### src/rtl/fetch_pkg.sv
// Shared types and constants for the instruction fetch stage and its IF/ID register.
package fetch_pkg;
   typedef enum logic [1:0] {
      FETCH = 2'd0,
      HOLD  = 2'd1,
      DRAIN = 2'd2
   } state_t;

   localparam logic [31:0] NOP    = 32'h0000_0000;
   localparam logic [31:0] PC_INC = 32'd4;

   localparam int OPC_HI   = 31;
   localparam int OPC_LO   = 26;
   localparam int RS_HI    = 25;
   localparam int RS_LO    = 21;
   localparam int RT_HI    = 20;
   localparam int RT_LO    = 16;
   localparam int RD_HI    = 15;
   localparam int RD_LO    = 11;
   localparam int IMM_HI   = 15;
   localparam int IMM_LO   = 0;
   localparam int FUNCT_HI = 5;
   localparam int FUNCT_LO = 0;
endpackage

### src/rtl/if_id_reg.sv
// IF/ID pipeline register: flush beats load, otherwise it holds its contents.
module if_id_reg
   import fetch_pkg::*;
#(
   parameter logic [31:0] NOP_INSTR = NOP
) (
   input  logic        clk,
   input  logic        reset,
   input  logic        load,
   input  logic        flush,
   input  logic [31:0] d_instr,
   input  logic [31:0] d_pc_plus4,
   output logic        valid,
   output logic [31:0] instr,
   output logic [31:0] pc_plus4
);
   always_ff @(posedge clk or negedge reset) begin
      if (!reset) begin
         valid    <= 1'b0;
         instr    <= NOP_INSTR;
         pc_plus4 <= 32'h0;
      end else if (flush) begin
         valid    <= 1'b0;
         instr    <= NOP_INSTR;
         pc_plus4 <= 32'h0;
      end else if (load) begin
         valid    <= 1'b1;
         instr    <= d_instr;
         pc_plus4 <= d_pc_plus4;
      end
   end
endmodule

### src/rtl/instruction_fetch_stage.sv
// Fetch stage: PC, imem handshake FSM and stall skid register feeding the IF/ID register.
module instruction_fetch_stage
   import fetch_pkg::*;
#(
   parameter logic [31:0] RESET_PC  = 32'h0000_0000,
   parameter logic [31:0] NOP_INSTR = NOP
) (
   input  logic        clk,
   input  logic        reset,
   input  logic        stall,
   input  logic        branch_taken,
   input  logic [31:0] branch_target,
   input  logic        jump,
   input  logic [31:0] jump_target,
   output logic        imem_req,
   output logic [31:0] imem_addr,
   input  logic        imem_ready,
   input  logic [31:0] imem_rdata,
   output logic        ifid_valid,
   output logic [31:0] ifid_instr,
   output logic [31:0] ifid_pc_plus4,
   output logic [5:0]  opcode,
   output logic [4:0]  inst_read_reg_addr1,
   output logic [4:0]  inst_read_reg_addr2,
   output logic [4:0]  rd,
   output logic [15:0] inst_imm_field,
   output logic [5:0]  funct
);
   state_t      state;
   logic [31:0] pc, pending_pc, skid_instr, skid_pc_plus4;
   logic [31:0] pc_next4, target;
   logic        redirect;
   logic        ld, fl;
   logic [31:0] d_instr, d_pc_plus4;

   assign redirect = branch_taken | jump;
   assign target   = (branch_taken ? branch_target : jump_target) & 32'hFFFF_FFFC;
   assign pc_next4 = pc + PC_INC;

   // Gating with reset keeps the bus quiet for the whole reset window.
   assign imem_req  = reset & (state != HOLD);
   assign imem_addr = pc;

   always_comb begin
      ld         = 1'b0;
      fl         = 1'b0;
      d_instr    = imem_rdata;
      d_pc_plus4 = pc_next4;
      case (state)
         FETCH: begin
            if (redirect)        fl = 1'b1;
            else if (imem_ready) ld = !stall;
            else                 fl = !stall;
         end
         HOLD: begin
            if (redirect) fl = 1'b1;
            else if (!stall) begin
               ld         = 1'b1;
               d_instr    = skid_instr;
               d_pc_plus4 = skid_pc_plus4;
            end
         end
         default: fl = 1'b1;
      endcase
   end

   always_ff @(posedge clk or negedge reset) begin
      if (!reset) begin
         state         <= FETCH;
         pc            <= RESET_PC;
         pending_pc    <= RESET_PC;
         skid_instr    <= NOP_INSTR;
         skid_pc_plus4 <= 32'h0;
      end else begin
         case (state)
            FETCH: begin
               if (imem_ready) begin
                  if (redirect) pc <= target;
                  else begin
                     pc <= pc_next4;
                     if (stall) begin
                        skid_instr    <= imem_rdata;
                        skid_pc_plus4 <= pc_next4;
                        state         <= HOLD;
                     end
                  end
               end else if (redirect) begin
                  pending_pc <= target;
                  state      <= DRAIN;
               end
            end
            HOLD: begin
               if (redirect) begin
                  pc    <= target;
                  state <= FETCH;
               end else if (!stall) state <= FETCH;
            end
            DRAIN: begin
               // Address stays put until memory answers; the newest redirect wins.
               if (imem_ready) begin
                  pc    <= redirect ? target : pending_pc;
                  state <= FETCH;
               end else if (redirect) pending_pc <= target;
            end
            default: state <= FETCH;
         endcase
      end
   end

   if_id_reg #(.NOP_INSTR(NOP_INSTR)) u_if_id (
      .clk        (clk),
      .reset      (reset),
      .load       (ld),
      .flush      (fl),
      .d_instr    (d_instr),
      .d_pc_plus4 (d_pc_plus4),
      .valid      (ifid_valid),
      .instr      (ifid_instr),
      .pc_plus4   (ifid_pc_plus4)
   );

   assign opcode              = ifid_instr[OPC_HI:OPC_LO];
   assign inst_read_reg_addr1 = ifid_instr[RS_HI:RS_LO];
   assign inst_read_reg_addr2 = ifid_instr[RT_HI:RT_LO];
   assign rd                  = ifid_instr[RD_HI:RD_LO];
   assign inst_imm_field      = ifid_instr[IMM_HI:IMM_LO];
   assign funct               = ifid_instr[FUNCT_HI:FUNCT_LO];
endmodule
### config.mk
export PLATFORM = asap7
export DESIGN_NAME = instruction_fetch_stage
export DESIGN_NICKNAME = d
export VERILOG_FILES = /design/src/rtl/fetch_pkg.sv /design/src/rtl/if_id_reg.sv /design/src/rtl/instruction_fetch_stage.sv
export SDC_FILE = /design/constraint.sdc
export NUM_CORES = 1
export LEC_CHECK = 0
export ABC_AREA = 1
export BUFFER_PORTS_ARGS = -buffer_cell BUFx3_ASAP7_75t_R
export CORE_UTILIZATION = 45
export CORNER = WC
export CTS_BUF_LIST = BUFx4_ASAP7_75t_R BUFx8_ASAP7_75t_R
export DETAILED_ROUTE_END_ITERATION = 10
export PLACE_DENSITY = 0.8
export SLEW_MARGIN = 20
export SYNTH_ARGS = -nofsm -noshare
export SYNTH_HDL_FRONTEND = slang
export SYNTH_SLANG_ARGS = --single-unit
### constraint.sdc
# times in ps, capacitances in fF
create_clock -name clk -period 1120 [get_ports clk]
set_input_delay 224 -clock clk [delete_from_list [all_inputs] [get_ports clk]]
set_output_delay 224 -clock clk [all_outputs]
set_load 0.5 [all_outputs]
# Yosys cells after proc, flatten, opt, wreduce, memory -nomap -nowiden
# Index checks and enable logic that the tools add are counted.
# word_totals
reg_bits	195
inputBits	102
out_inout_bits	141
elab_cells	68
# classes
add_sub_neg	1
n_eq_ne	10
muxes	36
bitwise_logic	4
reduce_logical	9
# ops
cell	count
$mux W32	16
$pmux W32 S3	1
$add A32 B3 Y32 const B	1
$mux W2	7
$ne A3 B3 Y1 const B	4
$mux W1	9
$ne A2 B2 Y1 const B	3
$pmux W2 S3	1
$reduce_and A5 Y1	1
$pmux W1 S2	2
$reduce_and A4 Y1	1
$reduce_and A3 Y1	1
$reduce_bool A3 Y1	1
$eq A2 B1 Y1 const B	1
$eq A2 B2 Y1 const B	1
$logic_not A2 Y1	1
$ne A2 B1 Y1 const B	1
$not A1 Y1	2
$reduce_and A2 Y1	1
$reduce_bool A2 Y1	1
$reduce_or A2 Y1	1
$and A1 B1 Y1	1
$logic_not A1 Y1	1
$or A1 B1 Y1	1

# Depth between registers and ports, before layout
# Gate-level depths: netlist (run 1).
# depth
ltp_word	6
mapped_depth	10
depth_no_buf	9

# Hierarchy
# From an unflattened synthesis (run 1), not the netlist that was laid out.
# unflattened
hier_cells	1486
area_unflattened_um2	194.789
# modules_own_cells
mod	instances	cells_per_inst	area_each_um2	seq_area_each_um2
instruction_fetch_stage	1	1138	142.068	49.280
if_id_reg	1	348	52.721	24.640

# Worst setup path before layout (run 1)
# Ideal clock, no wire load.
# synth_timing
kind	reg-to-output
from	register state[1]
to	output imem_req
t_arrival_ps	326.8
t_required_ps	896.0
setup_slack_ps	569.2
stages_incl_launch_ff	6
path_buffers	1
cell_sequence	DFFASRHQNx1 -> INVx1 -> NOR2x1 -> INVx1 -> BUFx2 -> AND2x2
# synth_via
elab_chain_cells	2
# synth_lines
item	line_no	rtl
start, declared	instruction_fetch_stage.sv:29	state_t state;
start signal, assigned	instruction_fetch_stage.sv:69	state <= FETCH;
start signal, assigned	instruction_fetch_stage.sv:84	state <= HOLD;
start signal, assigned	instruction_fetch_stage.sv:89	state <= DRAIN;
$ne A2 B1 Y1	instruction_fetch_stage.sv:41	assign imem_req = reset & (state != HOLD);
$and A1 B1 Y1	instruction_fetch_stage.sv:41	
end, declared	instruction_fetch_stage.sv:15	output logic imem_req,
# No other way between the ends.

# Final worst setup path (run 1)
# layout_timing
from	input branch_taken
to	register pc[13] (netlist: imem_addr[13])
# layout_via
elab_chain_cells	4
word_cells_on_any_way	10
cone_classes	eq/ne (1); mux (7); bitwise (1); reduce/logical (1)
# layout_lines
item	line_no	rtl
start, declared	instruction_fetch_stage.sv:11	input logic branch_taken,
$mux W32 / $or A1 B1 Y1 (equally long branches)	instruction_fetch_stage.sv:37, instruction_fetch_stage.sv:36	
$mux W32 (on tied branches)	instruction_fetch_stage.sv:93, instruction_fetch_stage.sv:78	
$mux W32 (on tied branches)	instruction_fetch_stage.sv:100, instruction_fetch_stage.sv:77	
$pmux W32 S3	instruction_fetch_stage.sv:75	case (state)
end signal, assigned	instruction_fetch_stage.sv:78	if (redirect) pc <= target;
end signal, assigned	instruction_fetch_stage.sv:94	pc <= target;
end signal, assigned	instruction_fetch_stage.sv:101	pc <= redirect ? target : pending_pc;
end, declared	instruction_fetch_stage.sv:30	logic [31:0] pc, pending_pc, skid_instr, skid_pc_plus4;
# Several ways; a longest one is shown, not always the timed one. The select of a mux whose other input is x is not followed.
# A chain may end at the register's enable or synchronous reset.

==> results of run 1 <==
flip-flops by register name (all words and copies together) (netlist names):
register / cells
imem_addr: 32
skid_instr: 32
u_if_id.valid: 1
state: 2
u_if_id.pc_plus4: 32
u_if_id.instr: 32
skid_pc_plus4: 32
pending_pc: 32
power by group through the flow:
stage / registers, uW / logic (uW) / clock network (uW)
after floorplan: 242 / 229 / 0
after global placement: 250 / 273 / 0
after detailed placement: 251 / 277 / 0
after CTS: 248 / 278 / 116
after global routing: 251 / 294 / 121
final: 248 / 280 / 115
layer usage:
metal	part of all wire [%]	track usage, %	up-vias
M1	-	-	5088
M4	11	2.340	194
M5	4.3	3.439	0
M2	36	24.77	7636
M3	49	21.09	1107
M6	0	0	0
M7	0	0	-
logic make-up (layout without fill, tap and decap cells):
logic type | Yosys count | after routing | share of synthesized area, %
AOI/OAI and AO/OA | 465 | 465 | 26.83
and+or+nand+nor | 437 | 437 | 21.16
buffers and inverters | 331 | 449 | 11.10
DFF | 195 | 195 | 39.77
xor gates and xnor gates | 13 | 13 | 1.122
other | 1 | 195 | 0.02353
critical path, stage by stage:
cell and delay, ps:
BUFx3 80, NOR2x2 113, INVx3 123, NOR2x2 73, AND2x2 89, INVx1 99, NOR2x1 44, OA22x2 43
layout by cell type (no fill, tap or decap), types with 6 or more instances in the layout:
cell type	count
AOI22x1	20
INVx2	8
AOI21x1	64
NAND2x1	122
INVx1	145
OA211x2	8
XOR2x2	13
DFFASRHQNx1	195
OAI22x1	7
AO21x1	183
OA21x2	58
AO32x1	37
OA22x2	6
BUFx3	241
BUFx2	11
AND2x2	58
AND3x1	7
NOR2x2	7
OR3x1	58
NOR2x1	174
TIEHIx1	195
AOI221x1	8
BUFx8	23
OAI21x1	66
through the flow:
stage | utilization (%) | cells | worst slack, ps | instance area (um2) | hold WS, ps
after floorplan | - | 1636 | 569.2 | 194.4 | 78.83
after global placement | 51.34 | 1867 | 218.9 | 207.7 | 81.68
after detailed placement | 51.34 | 1867 | 213.1 | 207.7 | 83.31
after CTS | 52.53 | 1899 | 339.0 | 212.5 | 83.15
after global routing | 52.80 | 1902 | 307.1 | 213.6 | 85.94
final | 52.80 | 1902 | 327.0 | 213.6 | 82.58
worst paths after layout:
kind                                             from  slack (ps)                          endpoint  depth (start not counted)
max                                      branch_taken         327         imem_addr[13]$_DFFE_PN0P_                          8
min                        pending_pc[19]$_DFFE_PN0P_          83        pending_pc[19]$_DFFE_PN0P_                          1
max reg2reg                      state[1]$_DFFE_PN0P_         424  u_if_id.pc_plus4[18]$_DFFE_PN0P_                          8
min reg2reg                pending_pc[19]$_DFFE_PN0P_          83        pending_pc[19]$_DFFE_PN0P_                          1
max in group asynchronous                       reset         813  u_if_id.pc_plus4[21]$_DFFE_PN0P_                          3
min in group asynchronous                       reset         106        pending_pc[18]$_DFFE_PN0P_                          1
area by class of cell:
cell class                      count  area, um2  share of cell area (%)
Timing Repair Buffer              260      23.69                   11.09
Tie cell                          195      8.529                   3.993
Tap cell                          148      4.316                   2.020
Inverter                          157      7.100                   3.324
Multi-Input combinational cell    915      91.27                   42.73
Clock inverter                      6     0.5249                  0.2457
Sequential cell                   195      73.92                   34.61
Clock buffer                       26      4.257                   1.993
==> flow_summary.json, run 1 <==
{
  "core_area_um2": 404.6,
  "finalClockSkew_ps": 9.294,
  "cts.htree.levels": 4,
  "slew_headroom_pct": 17.00,
  "nets": 1843,
  "die_y_um": 22.32,
  "route.m3.wl_um": 2153,
  "cts-root-buf": "BUFx4",
  "ant_nets": 0,
  "postCtsHoldBufs": 0,
  "synth_area_um2": 185.9,
  "clock_power_share_pct": 17.9,
  "portBuffers": 238,
  "grt_first_pass_wirelength_um": 6781,
  "drt_iter0_drc": 425,
  "ir_worst_vdd_mv": 1.280,
  "place.detailed.hpwl_um": 3200,
  "dr_wl_m4_um": 473,
  "wl_per_cell_um": 2.300,
  "first_global_vias": 12767,
  "antenna_cells": 0,
  "yosysMostFrequentCell": "DFFASRHQNx1",
  "final-hold-violation-count": 0,
  "final_layout_size_suffix_gt1_share_pct": 26.28,
  "vias": 14025,
  "rows": 74,
  "ys_ff_latch": 195,
  "end_kind": "flip-flop",
  "synth.top_cells.by_area": "DFFASRHQNx1 (40%), AO21x1 (8.6%), NOR2x1 (8.2%), NAND2x1 (5.7%), BUFx2 (5.7%)",
  "sequentialPowerShare_pct": 38.6,
  "route.detailed.drc": 0,
  "ys_top_cells_by_count": "DFFASRHQNx1 (195), AO21x1 (183), NOR2x1 (174)",
  "p_total_uw": 643.1,
  "yosysSeqAreaShare_pct": 39.77,
  "fmax_ghz": 1.261,
  "syn2layout_area_growth_pct": 14.93,
  "finalSetupTns_ps": 0,
  "wl_um": 4374,
  "setup_violations": 0,
  "cellLeakagePower_uw": 2.218,
  "die_w_um": 22.32,
  "drt-m2-wl_um": 1560,
  "cp.arrival_ps": 899,
  "drv_cap": 0,
  "fillers": 2046,
  "ys_types": 34,
  "worstSetupPathType": "input port to flip-flop",
  "die_area_um2": 498.3,
  "start_util_pct": 45.94,
  "switching_share_pct": 38.56,
  "status": "finished, final reports clean",
  "synth_top_area_share_pct": 39.77,
  "cts_resized": 0,
  "synth_area_leader_cell": "DFFASRHQNx1",
  "ys_warn_count": 1,
  "synth_flop_cell": "DFFASRHQNx1",
  "powerDensity_mw_per_mm2": 3011,
  "clock_latency_ps": 123,
  "overflow": 0,
  "critPathMaxFanout": 43,
  "ys_async_sr_fraction_pct": 100.0,
  "drv_slew": 0,
  "combPwrFrac_pct": 43.5,
  "cts_tree": "done",
  "grt_start_max_net_pins": 85,
  "start_kind": "input port",
  "rsz0062_at_grt": "false",
  "vias_per_cell": 7.374,
  "syn_avg_cell_area_um2": 0.1289,
  "hold_path_class": "flip-flop to flip-flop",
  "post-route-min-period_ps": 793.0,
  "clk_pin_slew_ps": 30,
  "track_usage_pct": 10.54,
  "cts_made_buffers": 17,
  "gp_congestion": 0.6028,
  "clock_sinks": 195,
  "syn_inst": 1442,
  "pin_count": 243,
  "post-route-period-util_pct": 70.80,
  "worstMarginPinSlew_ps": 265.6,
  "cp_data_required_time_ps": 1226,
  "p_int_uw": 392.9,
  "drt_first_pass_iters": 4,
  "cts.path.max_buffers": 2,
  "p_switching_uw": 248.0,
  "post-cts-setup-buffers": 0
}
No activity file was read; power rests on OpenSTA's default activity.
==> inputs of run 2 (changes only) <==
Settings changed: ABC_AREA 1 to 0, PLACE_DENSITY 0.8 to 0.83.
Clock period 1120 ps to 717 ps, I/O delays scaled along.
==> run 2 against run 1 <==
Largest cell class is now sequential cells. Register-to-register slack got worse by 310 ps. Global-route usage down 0.97 points. Synthesized cell count is 23% lower. Highest routed layer unchanged. First-iteration DRC count decreased by 23%. Die area down 13%. Total power decreased by 5.7%.
==> flow_summary.json, run 2 <==
{
  "critPathMaxFanout": 9,
  "drt-m2-wl_um": 1240,
  "gp_congestion": 0.5796,
  "switching_share_pct": 33.73,
  "cts-root-buf": "BUFx4",
  "postCtsHoldBufs": 0,
  "p_int_uw": 399.7,
  "cts.htree.levels": 4,
  "cp.arrival_ps": 694,
  "crit_chain": "OR5x1 -> OR4x1 -> BUFx2 -> OR4x1 -> AOI21x1 -> AO221x1",
  "core_area_um2": 350.1,
  "synth.top_cells.by_area": "DFFASRHQNx1 (46%), OAI22x1 (6.5%), BUFx2 (5.4%), AO21x1 (5.3%), AND2x2 (4.9%)",
  "die_area_um2": 433.8,
  "grt_first_pass_wirelength_um": 5416,
  "final-hold-violation-count": 0,
  "clk_pin_slew_ps": 33,
  "ys_async_sr_fraction_pct": 100.0,
  "synth_flop_cell": "DFFASRHQNx1",
  "cp_data_required_time_ps": 808,
  "setup_violations": 0,
  "ys_types": 33,
  "grt_start_max_net_pins": 69,
  "rows": 69,
  "start_util_pct": 45.57,
  "drt_first_pass_iters": 4,
  "ys_warn_count": 1,
  "final_layout_size_suffix_gt1_share_pct": 34.48,
  "post-route-min-period_ps": 602.8,
  "post-cts-setup-buffers": 0,
  "slew_headroom_pct": 25.50,
  "pin_count": 243,
  "nets": 1571,
  "vias": 11547,
  "final_common_cell": "BUFx3",
  "timing.rr.end": "imem_addr[17]$_DFFE_PN0P_",
  "rsz0062_at_grt": "false",
  "place.detailed.hpwl_um": 2613,
  "drv_slew": 0,
  "overflow": 0,
  "sequentialPowerShare_pct": 45.2,
  "yosysMostFrequentCell": "DFFASRHQNx1",
  "dpl_cell_area_um2": 187.1,
  "worstMarginPinSlew_ps": 238.4,
  "end_kind": "flip-flop",
  "syn_avg_cell_area_um2": 0.1441,
  "syn_inst": 1107,
  "status": "finished, final reports clean",
  "cts.path.max_buffers": 2,
  "clock_sinks": 195,
  "most-common-layout-cells": "BUFx3 (240), DFFASRHQNx1 (195), TIEHIx1 (195), INVx1 (109), AO21x1 (96)",
  "powerDensity_mw_per_mm2": 3153,
  "ant_nets": 0,
  "p_total_uw": 606.2,
  "fin_area_um2": 192.3,
  "antenna_cells": 0,
  "first_global_vias": 10472,
  "clock_power_share_pct": 28.3,
  "critPathMaxStageDelay_ps": 126,
  "reg2reg_setup_slack_ps": 114,
  "ys_ff_latch": 195,
  "dr_wl_m4_um": 503,
  "reg2reg_depth": 6,
  "syn2layout_area_growth_pct": 20.52,
  "start_kind": "flip-flop",
  "cts_made_buffers": 17,
  "post-route-period-util_pct": 84.07,
  "synth_area_leader_cell": "DFFASRHQNx1",
  "ys_top_cells_by_count": "DFFASRHQNx1 (195), BUFx2 (119), INVx1 (110)",
  "route.m3.wl_um": 1627,
  "setup_slack_ps": 114.2,
  "drv_cap": 0,
  "pre_cts_ws_ps": 94.92,
  "route.detailed.drc": 0,
  "crit_top_cell": "OR4x1",
  "drt_iter0_drc": 328,
  "die_w_um": 20.83,
  "wl_um": 3428,
  "portBuffers": 238,
  "hold_path_class": "input port to asynchronous set/reset pin",
  "wl_per_cell_um": 2.116,
  "critPathSlowestCell": "DFFASRHQNx1",
  "combPwrFrac_pct": 26.5,
  "reg2reg_from": "imem_addr[4]$_DFFE_PN0P_",
  "synth_area_um2": 159.5,
  "synth_top_area_share_pct": 46.34,
  "clock_latency_ps": 122,
  "vias_per_cell": 7.128,
  "p_switching_uw": 204.5,
  "finalClockSkew_ps": 9.460,
  "die_y_um": 20.83,
  "worstSetupPathType": "flip-flop to flip-flop",
  "finalSetupTns_ps": 0,
  "cts_tree": "done",
  "yosysSeqAreaShare_pct": 46.34,
  "ir_worst_vdd_mv": 1.496,
  "track_usage_pct": 9.570,
  "fmax_ghz": 1.659,
  "cts_resized": 0,
  "cellLeakagePower_uw": 2.038
}
==> run 2: layer usage <==
metal / vias to the layer above / global-route usage [%] / part of all wire, %
M1: 4237 / - / -
M7: - / 0 / 0
M6: 0 / 0 / 0
M2: 6343 / 23.14 / 36
M3: 874 / 18.67 / 47
M4: 93 / 3.714 / 15
M5: 0 / 1.434 / 1.7
==> run 2: metrics by stage <==
stage	util (%)	cells	hold slack, ps
final	54.92	1620	27.93
after global routing	54.92	1620	26.33
after CTS	54.92	1620	31.97
after detailed placement	53.45	1588	82.57
after global placement	53.45	1588	81.67
after floorplan	-	1301	78.98
==> run 2: cells by family (layout without fill, tap and decap cells) <==
kind of cell | after synthesis | count (layout) | synth area share (%)
DFF | 195 | 195 | 46.34
xor gates and xnor gates | 15 | 15 | 1.508
AOI/OAI and AO/OA | 356 | 356 | 25.96
and+or+nand+nor | 304 | 304 | 17.16
other | 1 | 195 | 0.02742
adders and majority gates | 2 | 2 | 0.1645
buffers and inverters | 234 | 415 | 8.838
==> run 2: worst max-delay path, delay by kind of cell (launching register included) <==
kind / cells / cell delay, ps
simple gates: 3 / 292
buf+inv: 1 / 73
compound gates: 2 / 80
flops: 1 / 126
==> run 2: worst max-delay path by stage <==
stage	startpoint	end	slack, ps	depth (start not counted)
2_1_floorplan	imem_addr[4]$_DFFE_PN0P_	imem_addr[17]$_DFFE_PN0P_	180	8
3_3_place_gp	branch_taken	imem_addr[3]$_DFFE_PN0P_	101	7
3_5_place_dp	branch_taken	imem_addr[3]$_DFFE_PN0P_	95	7
4_1_cts	imem_addr[4]$_DFFE_PN0P_	imem_addr[17]$_DFFE_PN0P_	116	6
5_1_grt	imem_addr[4]$_DFFE_PN0P_	imem_addr[17]$_DFFE_PN0P_	99	6
6_report	imem_addr[4]$_DFFE_PN0P_	imem_addr[17]$_DFFE_PN0P_	114	6
==> run 2: final cells by class <==
cell class / count / area, um2
clock buffer: 18 / 3.003
tap: 138 / 4.024
timing repair buffer: 273 / 24.36
multi-input combinational: 677 / 71.47
sequential: 195 / 73.92
tie: 195 / 8.529
fill: 1692 / 157.8
inverter: 110 / 4.826
clock inverter: 14 / 2.129
==> run 2: power groups by stage <==
stage / registers, uW / logic [uW] / clock network, uW
3_5_place_dp: 279 / 160 / 0
4_1_cts: 274 / 161 / 174
2_1_floorplan: 273 / 122 / 0
6_report: 274 / 161 / 172
5_1_grt: 276 / 169 / 181
3_3_place_gp: 278 / 158 / 0
==> inputs of run 3 (changes only) <==
Settings changed: PLACE_DENSITY 0.83 to 0.8.
Clock period 717 ps to 570 ps, I/O delays scaled along.
==> run 3 against run 2 <==
Worst setup slack worse by 78 ps. Routed wire length rose by 0.44%. Flip-flop and latch count is the same. Sequential share of layout area decreased by 0.30 points. Non-clock buffer count increased by 13. Critical path depth stayed put. Core utilization increased by 0.44 points. Clock-buffer cell count unchanged. Via count decreased by 0.54%. First-iteration DRC count is 6.4% lower. Largest cell class unchanged. Total power up 26%.
==> flow_summary.json, run 3 (synthesis results as in run 2) <==
{
  "status": "finished, final reports clean",
  "hp-start": "imem_rdata[17]",
  "die_area_um2": 433.8,
  "drt-m2-wl_um": 1304,
  "ant_nets": 0,
  "post-cts-setup-buffers": 0,
  "top_layer_used": "M5",
  "ir_worst_vdd_mv": 1.661,
  "first_global_vias": 10345,
  "nets": 1584,
  "clk_pin_slew_ps": 34,
  "combPwrFrac_pct": 27.0,
  "finalSetupTns_ps": 0,
  "post-route-min-period_ps": 533.6,
  "place.detailed.hpwl_um": 2609,
  "post-route-period-util_pct": 93.62,
  "powerDensity_mw_per_mm2": 3947,
  "reg2reg_from": "imem_addr[6]$_DFFE_PN0P_",
  "cts.htree.levels": 4,
  "grt_first_pass_wirelength_um": 5400,
  "gp_congestion": 0.5858,
  "drv_slew": 0,
  "drt_iter0_drc": 307,
  "pin_count": 243,
  "cellLeakagePower_uw": 2.051,
  "switching_share_pct": 33.81,
  "final_layout_size_suffix_gt1_share_pct": 35.12,
  "crit_top_cell": "OR4x1",
  "route.m3.wl_um": 1590,
  "cp_data_required_time_ps": 659,
  "fillers": 1724,
  "cp.arrival_ps": 623,
  "vias_per_cell": 7.033,
  "dp.cells": 1598,
  "vias": 11485,
  "seqCellArea_um2": 73.92,
  "sequentialPowerShare_pct": 44.8,
  "reg2reg_depth": 6,
  "cts_made_buffers": 17,
  "p_switching_uw": 258.6,
  "wl_um": 3443,
  "worstSetupPathType": "flip-flop to flip-flop",
  "p_int_uw": 504.3,
  "antenna_cells": 0,
  "track_usage_pct": 9.604,
  "portBuffers": 238,
  "final_common_cell": "BUFx3",
  "die_w_um": 20.83,
  "timing.rr.end": "skid_pc_plus4[20]$_DFFE_PN0P_",
  "drv_cap": 0,
  "route.detailed.drc": 0,
  "start_util_pct": 45.57,
  "fmax_ghz": 1.874,
  "hold_path_class": "input port to flip-flop",
  "slew_headroom_pct": 21.60,
  "pre_cts_ws_ps": 46.19,
  "cts.path.max_buffers": 2,
  "core_area_um2": 350.1,
  "clock_latency_ps": 123,
  "clock_sinks": 195,
  "cts-root-buf": "BUFx4",
  "multi_input_area_um2": 71.47,
  "wl_per_cell_um": 2.108,
  "critPathSlowestCell": "DFFASRHQNx1",
  "end_kind": "flip-flop",
  "fin_area_um2": 193.8,
  "dr_wl_m4_um": 480,
  "startpoint": "imem_addr[6]$_DFFE_PN0P_",
  "most-common-layout-cells": "BUFx3 (242), DFFASRHQNx1 (195), TIEHIx1 (195), INVx1 (108), AO21x1 (96)",
  "setup_slack_ps": 36.37,
  "fin_cells": 1633,
  "worstMarginPinSlew_ps": 250.9,
  "final-hold-violation-count": 0,
  "critPathMaxStageDelay_ps": 114,
  "grt_start_max_net_pins": 76,
  "cts_tree": "done",
  "syn2layout_area_growth_pct": 21.48,
  "setup_violations": 0,
  "critPathMaxFanout": 15,
  "p_total_uw": 764.9,
  "start_kind": "flip-flop",
  "rsz0062_at_grt": "false",
  "drt_first_pass_iters": 4,
  "clock_power_share_pct": 28.2,
  "finalClockSkew_ps": 11.16,
  "crit_chain": "OR5x1 -> OR4x1 -> BUFx3 -> OR4x1 -> NAND2x1 -> AO22x1",
  "whs_path_depth": 2,
  "dpl_cell_area_um2": 187.7,
  "die_y_um": 20.83,
  "rows": 69,
  "min_to": "skid_instr[17]$_DFFE_PN0P_",
  "reg2reg_setup_slack_ps": 36,
  "overflow": 0
}
## run 3: changes by cell type in the layout (fill, tap and decap cells not counted), moves of 2 or more
cell and change:
INVx2 +2, INVx5 -5, BUFx2 +12, INVx4 +3, BUFx3 +2, CKINVDCx6p67 +2
## run 3: timing repair
| item | CTS | global route |
|---|---|---|
| hold buffers | 0 | 1 |
| endpoints found under the setup margin | 0 | 1 |
| endpoints found under the hold margin | 0 | 14 |
| gates resized for setup | 0 | 1 |
## run 3: worst max path at each step
stage | endpoint | depth (start not counted)
after floorplan | imem_addr[17]$_DFFE_PN0P_ | 8
after global placement | skid_pc_plus4[20]$_DFFE_PN0P_ | 6
after detailed placement | skid_pc_plus4[20]$_DFFE_PN0P_ | 6
after CTS | imem_req | 4
after global routing | imem_req | 4
final | skid_pc_plus4[20]$_DFFE_PN0P_ | 6
## run 3: per-layer routing
metal  GRT usage (%)  vias up
M7                 0        -
M6                 0        0
M5             1.837        0
M4             3.327       90
M3             18.06      812
M2             24.08     6320
M1                 -     4263
## run 3: final cells by class
type                            count  area share, %
Inverter                          110          2.498
Sequential cell                   195          38.14
Clock inverter                     14          1.414
Multi-Input combinational cell    677          36.88
Clock buffer                       18          1.550
Tap cell                          138          2.076
Timing Repair Buffer              286          13.04
Tie cell                          195          4.401
## run 3: power groups by stage
| stage | registers, uW | logic, uW | clock network (uW) |
|---|---|---|---|
| floorplan | 343 | 154 | 0 |
| global placement | 347 | 202 | 0 |
| detailed placement | 348 | 205 | 0 |
| CTS | 342 | 206 | 219 |
| global route | 345 | 218 | 227 |
| finish | 342 | 206 | 216 |
## run 3: worst max-delay path: cells and delay by family, from the launching register on
family | cells | cell delay (ps)
AND/OR/NAND/NOR | 4 | 290
flip-flops | 1 | 114
buffers and inverters | 1 | 59
AO/OA/AOI/OAI | 1 | 38
## run 3: per-stage QoR
stage	hold slack [ps]	util, %
finish	20.77	55.36
detailed placement	82.64	53.61
global placement	81.87	53.61
global route	10.85	55.36
CTS	1.695	55.26
floorplan	78.98	-
